### config.mk
export PLATFORM = ihp-sg13g2
export DESIGN_NAME = fetch_controller_flat
export DESIGN_NICKNAME = d
export VERILOG_FILES = /design/src/rtl/fetch_pkg.sv /design/src/rtl/fetch_if.sv /design/src/rtl/fetch_out_reg.sv /design/src/rtl/fetch_controller.sv /design/src/flat_wrapper.sv
export SDC_FILE = /design/constraint.sdc
export NUM_CORES = 1
export LEC_CHECK = 0
export ABC_AREA = 1
export BUFFER_PORTS_ARGS = -buffer_cell sg13g2_buf_4
export CORE_MARGIN = 20
export CORE_UTILIZATION = 47
export DETAILED_ROUTE_END_ITERATION = 16
export GPL_TIMING_DRIVEN = 0
export PLACE_DENSITY_LB_ADDON = 0.3
export SYNTH_ARGS = -nofsm -noshare
export SYNTH_HDL_FRONTEND = slang
export SYNTH_HIERARCHICAL = 1
export SYNTH_SLANG_ARGS = --single-unit
### constraint.sdc
create_clock -name clk -period 1.5 [get_ports clk]
set_input_delay 0.075 -clock clk [delete_from_list [all_inputs] [get_ports clk]]
set_output_delay 0.075 -clock clk [all_outputs]
set_load 0.01 [all_outputs]
### src/rtl/fetch_pkg.sv
// fetch_pkg: shared state type and alignment constants for the fetch stage
package fetch_pkg;
  localparam int INSTR_BYTES = 4;
  localparam int ALIGN_BITS = $clog2(INSTR_BYTES);
  localparam logic [ALIGN_BITS-1:0] ALIGN_MASK = '1;
  typedef enum logic [1:0] {IDLE, REQ, WAIT_RSP} state_e;
endpackage

### src/rtl/fetch_if.sv
// fetch_if: IMEM request/response port and decode-side valid/ready handshake
interface fetch_if #(parameter int XLEN = 32, parameter int ILEN = 32);
  logic imem_req_valid;
  logic imem_req_ready;
  logic [XLEN-1:0] imem_addr;
  logic imem_rsp_valid;
  logic [ILEN-1:0] imem_rsp_data;
  logic if_valid;
  logic if_ready;
  logic [ILEN-1:0] if_instr;
  logic [XLEN-1:0] if_pc;
  modport master (
    output imem_req_valid, imem_addr, if_valid, if_instr, if_pc,
    input imem_req_ready, imem_rsp_valid, imem_rsp_data, if_ready
  );
  modport slave (
    input imem_req_valid, imem_addr, if_valid, if_instr, if_pc,
    output imem_req_ready, imem_rsp_valid, imem_rsp_data, if_ready
  );
endinterface

### src/rtl/fetch_out_reg.sv
// fetch_out_reg: one-entry valid/ready holding register for fetched instruction and its pc
module fetch_out_reg #(
  parameter int XLEN = 32,
  parameter int ILEN = 32
) (
  input  logic            clk,
  input  logic            rst,
  input  logic            fill,
  input  logic            flush,
  input  logic [ILEN-1:0] in_instr,
  input  logic [XLEN-1:0] in_pc,
  input  logic            out_ready,
  output logic            out_valid,
  output logic [ILEN-1:0] out_instr,
  output logic [XLEN-1:0] out_pc
);
  logic valid_q, valid_d;
  logic [ILEN-1:0] instr_q, instr_d;
  logic [XLEN-1:0] pc_q, pc_d;
  // flush beats fill, fill beats drain; payload only moves on fill
  always_comb begin
    valid_d = flush ? 1'b0 : fill ? 1'b1 : out_ready ? 1'b0 : valid_q;
    instr_d = fill ? in_instr : instr_q;
    pc_d = fill ? in_pc : pc_q;
  end
  // holding register state
  always_ff @(posedge clk or posedge rst) begin
    if (rst) begin
      valid_q <= 1'b0;
      instr_q <= '0;
      pc_q <= '0;
    end else begin
      valid_q <= valid_d;
      instr_q <= instr_d;
      pc_q <= pc_d;
    end
  end
  assign out_valid = valid_q;
  assign out_instr = instr_q;
  assign out_pc = pc_q;
endmodule

### src/rtl/fetch_controller.sv
// fetch_controller: IF-stage sequencer for program_counter and a single-outstanding IMEM port
module fetch_controller
  import fetch_pkg::*;
#(
  parameter int XLEN = 32,
  parameter int ILEN = 32,
  parameter logic [XLEN-1:0] RESET_PC = '0
) (
  input  logic            clk,
  input  logic            rst,
  input  logic            halt,
  input  logic [XLEN-1:0] pc_cur,
  output logic            pc_step,
  output logic            pc_load,
  output logic [XLEN-1:0] pc_target,
  input  logic            redirect_valid,
  input  logic [XLEN-1:0] redirect_target,
  output logic            misalign,
  fetch_if.master         bus
);
  state_e state_q, state_d;
  logic kill_q, kill_d;
  logic [XLEN-1:0] req_pc_q, req_pc_d;
  logic redir, accept, rsp, fill;
  // request gating, redirect priority, kill tracking and next state
  always_comb begin
    redir = redirect_valid && state_q != IDLE;
    bus.imem_req_valid = state_q == REQ && !halt && !redirect_valid && (!bus.if_valid || bus.if_ready);
    bus.imem_addr = pc_cur;
    accept = bus.imem_req_valid && bus.imem_req_ready;
    rsp = state_q == WAIT_RSP && bus.imem_rsp_valid;
    fill = rsp && !kill_q && !redirect_valid;
    pc_step = accept;
    pc_load = redir;
    pc_target = {redirect_target[XLEN-1:ALIGN_BITS], ALIGN_BITS'(0)};
    misalign = redir && |(redirect_target[ALIGN_BITS-1:0] & ALIGN_MASK);
    req_pc_d = accept ? pc_cur : req_pc_q;
    kill_d = rsp ? 1'b0 : (state_q == WAIT_RSP && redirect_valid) ? 1'b1 : kill_q;
    state_d = state_q == IDLE ? REQ : accept ? WAIT_RSP : rsp ? REQ : state_q;
  end
  // fsm, kill flag and address of the outstanding request
  always_ff @(posedge clk or posedge rst) begin
    if (rst) begin
      state_q <= IDLE;
      kill_q <= 1'b0;
      req_pc_q <= RESET_PC;
    end else begin
      state_q <= state_d;
      kill_q <= kill_d;
      req_pc_q <= req_pc_d;
    end
  end
  fetch_out_reg #(.XLEN(XLEN), .ILEN(ILEN)) u_out (
    .clk       (clk),
    .rst       (rst),
    .fill      (fill),
    .flush     (redir),
    .in_instr  (bus.imem_rsp_data),
    .in_pc     (req_pc_q),
    .out_ready (bus.if_ready),
    .out_valid (bus.if_valid),
    .out_instr (bus.if_instr),
    .out_pc    (bus.if_pc)
  );
endmodule

### src/flat_wrapper.sv
// flat-port wrapper written by rule: the top's interface ports become plain ports
module fetch_controller_flat import fetch_pkg::*;
#(
  parameter int XLEN = 32,
  parameter int ILEN = 32,
  parameter logic [XLEN-1:0] RESET_PC = '0
)
  (clk, rst, halt, pc_cur, pc_step, pc_load, pc_target, redirect_valid, redirect_target, misalign, bus_imem_req_valid, bus_imem_addr, bus_if_valid, bus_if_instr, bus_if_pc, bus_imem_req_ready, bus_imem_rsp_valid, bus_imem_rsp_data, bus_if_ready);
  fetch_if #(.XLEN(XLEN), .ILEN(ILEN)) bus_i ();
  input  logic clk;
  input  logic rst;
  input  logic halt;
  input  logic [XLEN-1:0] pc_cur;
  output logic pc_step;
  output logic pc_load;
  output logic [XLEN-1:0] pc_target;
  input  logic redirect_valid;
  input  logic [XLEN-1:0] redirect_target;
  output logic misalign;
  output wire logic [$bits(bus_i.imem_req_valid)-1:0] bus_imem_req_valid;
  output wire logic [$bits(bus_i.imem_addr)-1:0] bus_imem_addr;
  output wire logic [$bits(bus_i.if_valid)-1:0] bus_if_valid;
  output wire logic [$bits(bus_i.if_instr)-1:0] bus_if_instr;
  output wire logic [$bits(bus_i.if_pc)-1:0] bus_if_pc;
  input wire logic [$bits(bus_i.imem_req_ready)-1:0] bus_imem_req_ready;
  input wire logic [$bits(bus_i.imem_rsp_valid)-1:0] bus_imem_rsp_valid;
  input wire logic [$bits(bus_i.imem_rsp_data)-1:0] bus_imem_rsp_data;
  input wire logic [$bits(bus_i.if_ready)-1:0] bus_if_ready;
  assign bus_imem_req_valid = bus_i.imem_req_valid;
  assign bus_imem_addr = bus_i.imem_addr;
  assign bus_if_valid = bus_i.if_valid;
  assign bus_if_instr = bus_i.if_instr;
  assign bus_if_pc = bus_i.if_pc;
  assign bus_i.imem_req_ready = bus_imem_req_ready;
  assign bus_i.imem_rsp_valid = bus_imem_rsp_valid;
  assign bus_i.imem_rsp_data = bus_imem_rsp_data;
  assign bus_i.if_ready = bus_if_ready;
  fetch_controller #(.XLEN(XLEN), .ILEN(ILEN), .RESET_PC(RESET_PC)) u_core (.clk(clk), .rst(rst), .halt(halt), .pc_cur(pc_cur), .pc_step(pc_step), .pc_load(pc_load), .pc_target(pc_target), .redirect_valid(redirect_valid), .redirect_target(redirect_target), .misalign(misalign), .bus(bus_i));
endmodule
* Word-level counts from Yosys, hierarchy flattened
Cells that the tools add are included.
** Word-level totals
- Register bits :: 100
- Input port bits :: 103
- Output and inout bits :: 133
- Logic and storage cells :: 37
** Cells by class
- Eq/ne operators :: 2
- Muxes and demuxes :: 8
- Reduce and logical (&&, ||, !) cells :: 21
** Operators with widths (count)
- logical AND 1 bit :: 10
- 2-to-1 mux 2 bit :: 3
- nonzero test 3 bit :: 2
- 2-to-1 mux 1 bit :: 5
- zero test 1 bit :: 4
- nonzero test 2 bit :: 2
- == test 2 x 1 -> 1 bit (second input constant) :: 1
- == test 2 bit (second input constant) :: 1
- zero test 2 bit :: 1
- OR reduction 2 bit :: 1
- logical OR 1 bit :: 1

* Logic depth before layout (Yosys ltp)
Gate-level depths: netlist (run 1).
- Word-level depth :: 7
- Mapped depth :: 8

* Modules after synthesis
The synthesis (run 1) kept the hierarchy.
** Modules (own cells, without submodules)
- fetch_out_reg :: times used 1, cells each 277, area an instance 4971.5 um^2, seq. area each 3184.3 um^2
- fetch_controller :: times used 1, cells each 235, area an instance 3373.0 um^2, seq. area each 1714.6 um^2

* Worst setup path before layout (run 1)
No wires, ideal clock.
- Path kind :: reg-to-reg
- Start point :: reg u_core.state_q[1]
- End point :: reg u_core.u_out.instr_q[10] (netlist: u_core/u_out/out_instr[10])
- Setup time :: 0.126 ns
- Data arrival time :: 0.821 ns
- Slack :: 0.553 ns
- Stages on the path, launching flop included :: 8
- Period minus slack after synthesis :: 0.947 ns
- Cell sequence :: dfrbpq_1 > nand3_1 > nor3_1 > buf_8 > buf_16 > buf_8 > nand2_1 > o21ai_1
** On the way
- Cells in the longest elaborated chain, start to end :: 4
** Ends and longest elaborated chain
- from (decl) :: RTL line fetch_controller.sv:21 : state_e state_q, state_d;
- from (signal assigned) :: RTL line fetch_controller.sv:48 : state_q <= state_d;
- == test 2 bit :: RTL line fetch_controller.sv:31 : rsp = state_q == WAIT_RSP && bus.imem_rsp_valid;
- logical AND 1 bit :: RTL line fetch_controller.sv:31
- logical AND 1 bit (2 in series) :: RTL line fetch_controller.sv:32 : fill = rsp && !kill_q && !redirect_valid;
- named net u_core.fill :: RTL line fetch_controller.sv:24 : logic redir, accept, rsp, fill;
- to (signal assigned) :: RTL line fetch_out_reg.sv:34 : instr_q <= instr_d;
- to (decl) :: RTL line fetch_out_reg.sv:18 : logic [ILEN-1:0] instr_q, instr_d;
The timed path passes the listed nets, and every way through them passes these cells.
A chain may end at the register's enable or synchronous reset.

* Final worst setup path (run 1)
- Start point :: reg u_core.state_q[1]
- End point :: reg u_core.req_pc_q[6]
** On the way
- Cells in the longest elaborated chain, start to end :: 5
** Ends and longest elaborated chain
- == test 2 x 1 -> 1 bit :: RTL line fetch_controller.sv:28 : bus.imem_req_valid = state_q == REQ && !halt && !redirect_valid && (!bus.if_valid || bus.if_ready);
- logical AND 1 bit (3 in series) :: RTL line fetch_controller.sv:28
- logical AND 1 bit :: RTL line fetch_controller.sv:30 : accept = bus.imem_req_valid && bus.imem_req_ready;
- to (signal assigned) :: RTL line fetch_controller.sv:50 : req_pc_q <= req_pc_d;
- to (decl) :: RTL line fetch_controller.sv:23 : logic [XLEN-1:0] req_pc_q, req_pc_d;
No other way between the ends.

==> results of run 1 <==
==> cell usage after synthesis <==
cell type / number / share of area, %
buf_8: 19 / 5.4
nand2_1: 132 / 11
a21oi_1: 3 / 0.33
nor2b_1: 1 / 0.11
o21ai_1: 65 / 7.1
buf_16: 1 / 0.54
inv_1: 75 / 4.9
nand3_1: 35 / 3.8
nor2_2: 2 / 0.26
nor2_1: 3 / 0.26
inv_4: 1 / 0.13
nor3_1: 2 / 0.22
buf_2: 2 / 0.22
tielo: 1 / 0.087
buf_1: 64 / 5.6
dfrbpq_1: 100 / 59
buf_4: 4 / 0.70
nand2_2: 2 / 0.26
==> state kept, by name, summed over array words and instances, names as in the netlist <==
register / count
u_core/req_pc_q: 32
u_core/state_q: 2
u_core/u_out/out_valid: 1
u_core/u_out/out_pc: 32
u_core/u_out/out_instr: 32
u_core/kill_q: 1
==> area by class of cell <==
cell class                 count  area share (%)
clock inverter                12           0.495
tie                            2           0.110
timing repair buffer         315            33.2
sequential                   100            37.1
inverter                      76            3.17
buffer                        90            7.83
clock buffer                  17            2.97
multi-input combinational    245            15.1
==> worst max-delay path: stages, from the launching register on <==
cell           delay, ns
dfrbpq_1            0.23
nor2_2              0.08
nand2_2             0.06
nor2_2              0.15
buf_8               0.12
buf_1               0.15
nand3_1             0.09
dlygate4sd3_1       0.39
nand2_1             0.04
==> power by group through the flow <==
stage          sequential [mW]  combinational, mW  clock, mW
2_1_floorplan             5.33              0.655          0
4_1_cts                   5.27               2.05       1.51
5_1_grt                   5.35               2.23       1.59
6_report                  5.27               2.04       1.48
3_3_place_gp              5.27               1.84          0
3_5_place_dp              5.30               1.93          0
==> metal layers <==
layer / part of all wire (%) / global-route usage, % / vias to the layer above
Metal1: - / - / 2274
Metal2: 55 / 25.8 / 2000
Metal3: 43 / 15.5 / 62
Metal4: 1.4 / 0.150 / 0
Metal5: 0 / 0 / -
==> what timing repair did <==
item | CTS | global route
hold endpoints to repair | 67 | 0
hold buffers | 69 | 0
gates resized for setup | 2 | 3
endpoints found under the setup margin | 42 | 35
pin swaps | 0 | 2
setup buffers | 0 | 3
==> how the worst min path moves through the flow <==
stage	from	endpoint	slack [ns]	cells after the start
final	bus_imem_req_ready	u_core/req_pc_q[11]	0.06	4
after global routing	bus_imem_req_ready	u_core/req_pc_q[20]	0.06	4
after CTS	bus_imem_req_ready	u_core/req_pc_q[20]	0.04	4
after detailed placement	bus_imem_rsp_data[1]	u_core/u_out/out_instr[1]	0.24	3
after global placement	bus_imem_rsp_data[28]	u_core/u_out/out_instr[28]	0.24	3
after floorplan	bus_imem_rsp_data[0]	u_core/u_out/out_instr[0]	0.17	2
==> per-stage QoR <==
step | util [%] | instance area, sq um | power [mW] | worst slack [ns]
after floorplan | - | 8350 | 5.98 | 0.0795
after global placement | 66.0 | 11300 | 7.11 | -0.397
after detailed placement | 67.8 | 11600 | 7.22 | -0.171
after CTS | 77.1 | 13200 | 8.83 | 0.0210
after global routing | 77.3 | 13200 | 9.17 | 0.00364
final | 77.3 | 13200 | 8.78 | 0.0831
==> cells by family (layout without fill, tap and decap cells) <==
logic type / after synthesis / in the layout / synth area share [%]
buffers and inverters: 166 / 510 / 17.4
AND/OR/NAND/NOR: 177 / 177 / 16.4
flip-flops: 100 / 100 / 58.7
AO/OA/AOI/OAI: 68 / 68 / 7.39
other: 1 / 2 / 0.0870
==> out/metrics.cfg, run 1 <==
[job]
drv_cap=0

[clock_network]
cts-root-buf=buf_4
clk_path_buf_depth=2
ctsHtreeMaxLevel=4
cts_buffers=17
cts_tree=built
clk_latency_ns=0.33
clock_sinks=100
clk_pin_slew_ns=0.04

[pwr]
p_int_mw=6.90
swShare_pct=21.4
ir_drop_v=0.0125
p_seq_share_pct=60.0
p_sw_mw=1.88
powerDensity_nw_per_um2=665
clkPwrFrac_pct=16.8
p_leak_nw=383
comb_power_share_pct=23.2

[final_layout]
drive_above_1_share_pct=29.6
n_antenna_cell=0
seqCellArea_sq_um=4900
nets=950
fin_cells=857
multi_input_area_sq_um=1990
final_cell_mix=208 x buf_4, 132 x nand2_1, 105 x buf_1
layout_commonest_cell=buf_4
n_fill_cell=671
areaGrowthSynthToFinish_pct=58.3

[route]
final_antenna_net_count=0
drt-total-wl_um=22500
wl_metal4_um=323
dr.pass1.iters=4
routedWlPerCell_um=26.2
num_vias=4336
first_iter_violations=147
dr_wl_metal3_um=9770
route.detailed.drc=0
via_per_inst=5.06
wl_metal2_um=12400

[floorplanning]
die_h_um=173
core_sq_um=17100
nWellTaps=0
io_pins=236
num_rows=34
initial_core_util_pct=48.8
die-area_sq_um=30000
die_w_um=173

[critical_path]
reg2reg_depth=8
worstPathRequired_ns=1.72
crit_arrival_ns=1.63
reg2reg_slack_ns=0.08
crit_fanout=8
r2r-end=u_core/req_pc_q[6]
r2r-start=u_core/state_q[1]
critPathKind=flop to flop
worstSetupStartpoint=u_core/state_q[1]
cp-endpoint=u_core/req_pc_q[6]
end_kind=flop
critPathLaunchType=flop

[synth]
syn_area_per_cell_sq_um=16.3
ys_warn_count=5
yosys_register_bits=100
ys_types=18
syn_area_sq_um=8340
ys_seq_area_share_pct=58.7
netlist_instances=512

[global_routing]
grt_max_degree=17
antenna_found_initial=0
overflow=0
grt_pass1_wl_um=34000
grt_pass1_vias=4647
grt_usage_pct=10.1

[sta]
period_share_pct=94.5
drv_fanout=1
setup_tns_ns=0
timing.slew.headroom_pct=89.9
skew_ns=0.00253
fin_crit_ns=1.42
final-max-slew-violation-count=0
rsz0062_at_grt=no
hold_viol=0
setup_viol=0
tightest_slew_ns=0.253
fmax_mhz=706
whs_ns=0.0596

[placement]
hpwl_um=17400
place_inst=756
port_buffers=202
routabilityCongestion=0.607

[min_path]
hp-class=primary input to flop

[run_status]
status=finished with violations
failed_checks=fanout limit

(Power assumes the default switching activity.)
==> run 2, diff against run 1 <==
- CORE_MARGIN: 20 -> not set
- PLACE_DENSITY: not set -> 0.87
- PLACE_DENSITY_LB_ADDON: 0.3 -> not set
- SYNTH_HIERARCHICAL: 1 -> not set
==> out/metrics.cfg, run 2 <==
[sta]
tightest_slew_ns=0.239
period_share_pct=90.4
skew_ns=0.00375
fin_crit_ns=1.36
rsz0062_at_grt=no
setup_tns_ns=0
timing.slew.headroom_pct=90.5
drv_fanout=1
hold_viol=0
fin_ws_ns=0.144
setup_viol=0
whs_ns=0.0215
fmax_mhz=737
final-max-slew-violation-count=0

[synth]
yosys-top-cells-count=133 x nand2_1, 100 x dfrbpq_1, 71 x inv_1
synth_top_area_cell=dfrbpq_1
ys_seq_area_share_pct=61.0
yosys-top-cells-area=dfrbpq_1 61%, nand2_1 12%, o21ai_1 7.5%
ys_types=17
netlist_instances=507
yosys_register_bits=100
syn_area_per_cell_sq_um=15.8
syn_area_sq_um=8030
synth_top_flop_cell=dfrbpq_1
synthMostInstantiatedCell=nand2_1
ys_warn_count=1
synth.top_cell.area_share_pct=61.0

[run_status]
failed_checks=fanout limit
status=finished with violations

[clock_network]
clock_sinks=100
cts_buffers=17
clk_pin_slew_ns=0.04
clk_latency_ns=0.33
cts-root-buf=buf_4
clk_path_buf_depth=2
ctsHtreeMaxLevel=4
cts_tree=built

[global_routing]
grt_usage_pct=11.5
overflow=0
antenna_found_initial=0
grt_max_degree=17
grt_pass1_vias=4599
grt_pass1_wl_um=35500

[critical_path]
reg2reg_depth=8
crit_fanout=8
critPathKind=flop to primary output
critPathLaunchType=flop
r2r-end=u_core.u_out.out_instr[19]
reg2reg_slack_ns=0.18
worstPathRequired_ns=1.42
crit_arrival_ns=1.28
r2r-start=u_core.state_q[1]
worstSetupStartpoint=u_core.state_q[0]
end_kind=primary output

[min_path]
hold_start=bus_if_ready
whs_path_depth=4
hold_end=u_core.u_out.out_valid
hp-class=primary input to flop

[placement]
hpwl_um=17100
place_area_sq_um=11300
port_buffers=202
pre_cts_ws_ns=0.185
place_inst=750
routabilityCongestion=0.650

[final_layout]
areaGrowthSynthToFinish_pct=59.5
stdcell_area_sq_um=12800
layout_commonest_cell=buf_4
n_antenna_cell=0
final_cell_mix=216 x buf_4, 133 x nand2_1, 108 x buf_1
final_core_util_pct=76.6
fin_cells=846
drive_above_1_share_pct=29.1
nets=939

[floorplanning]
nWellTaps=0
initial_core_util_pct=48.1
core_sq_um=16700
die_w_um=166
die_h_um=166
num_rows=34
io_pins=236
die-area_sq_um=27500

[route]
drt-total-wl_um=23300
route.detailed.drc=0
num_vias=4390
first_iter_violations=217
final_antenna_net_count=0
via_per_inst=5.19
dr.pass1.iters=4
routedWlPerCell_um=27.5

[pwr]
ir_drop_v=0.0127
p_total_mw=9.36
p_leak_nw=380
powerDensity_nw_per_um2=730

[job]
drv_cap=0

run 2: cell count changes after synthesis, moves of 2 or more:
cell,before,now
buf_1,64,70
buf_2,2,6
buf_4,4,13
buf_8,19,0
inv_1,75,71
nand3_1,35,33
nor2_1,3,6
nor3_1,2,0
run 2: power by group:
part	switching (mW)	internal [mW]	total [mW]
clock network	0.680	0.828	1.51
logic	1.05	1.27	2.32
registers	0.388	5.14	5.53
run 2: kinds of logic (layout without fill, tap and decap cells):
group / Yosys count / in the layout / synth area share, %
compound gates: 69 / 69 / 7.81
buf+inv: 161 / 499 / 14.3
flops: 100 / 100 / 61.0
other cells: 1 / 2 / 0.0903
simple gates: 176 / 176 / 16.9
run 2: worst max-delay path by stage:
| stage | endpoint | depth (start not counted) |
|---|---|---|
| 3_5_place_dp | u_core.u_out.out_pc[4] | 8 |
| 5_1_grt | pc_step | 9 |
| 2_1_floorplan | u_core.kill_q | 1 |
| 6_report | pc_step | 8 |
| 3_3_place_gp | u_core.req_pc_q[13] | 2 |
| 4_1_cts | pc_step | 8 |
run 2: cell type report:
| class | count | area [sq um] |
|---|---|---|
| plain buffers | 89 | 753 |
| clock buffers | 17 | 392 |
| clock inverters | 12 | 65.3 |
| fillers | 653 | 3900 |
| inverters | 72 | 396 |
| multi-input cells | 245 | 1980 |
| flip-flops and latches | 100 | 4900 |
| tie cells | 2 | 14.5 |
| repair buffers | 309 | 4310 |
run 2: per-layer routing:
metal   vias to the layer above  wire [um]  track usage (%)
Metal4                        2        705            0.197
Metal5                        -         13                0
Metal3                      128      10100             17.0
Metal1                     2253          -                -
Metal2                     2007      12500             30.5
run 2: repair_timing:
item                                    CTS  global route
hold buffers                             66             0
endpoints found under the setup margin    0             3
hold endpoints to repair                 66             0
resized for setup                         0             3
setup buffers                             0             1
run 2: worst max-delay path, stage by stage, from the launching register on:
cell and delay (ns):
dfrbpq_1 0.23, nand2_1 0.08, nor2_1 0.07, nand3_1 0.07, buf_2 0.14, buf_2 0.11, buf_2 0.12, inv_1 0.05
buf_4 0.09
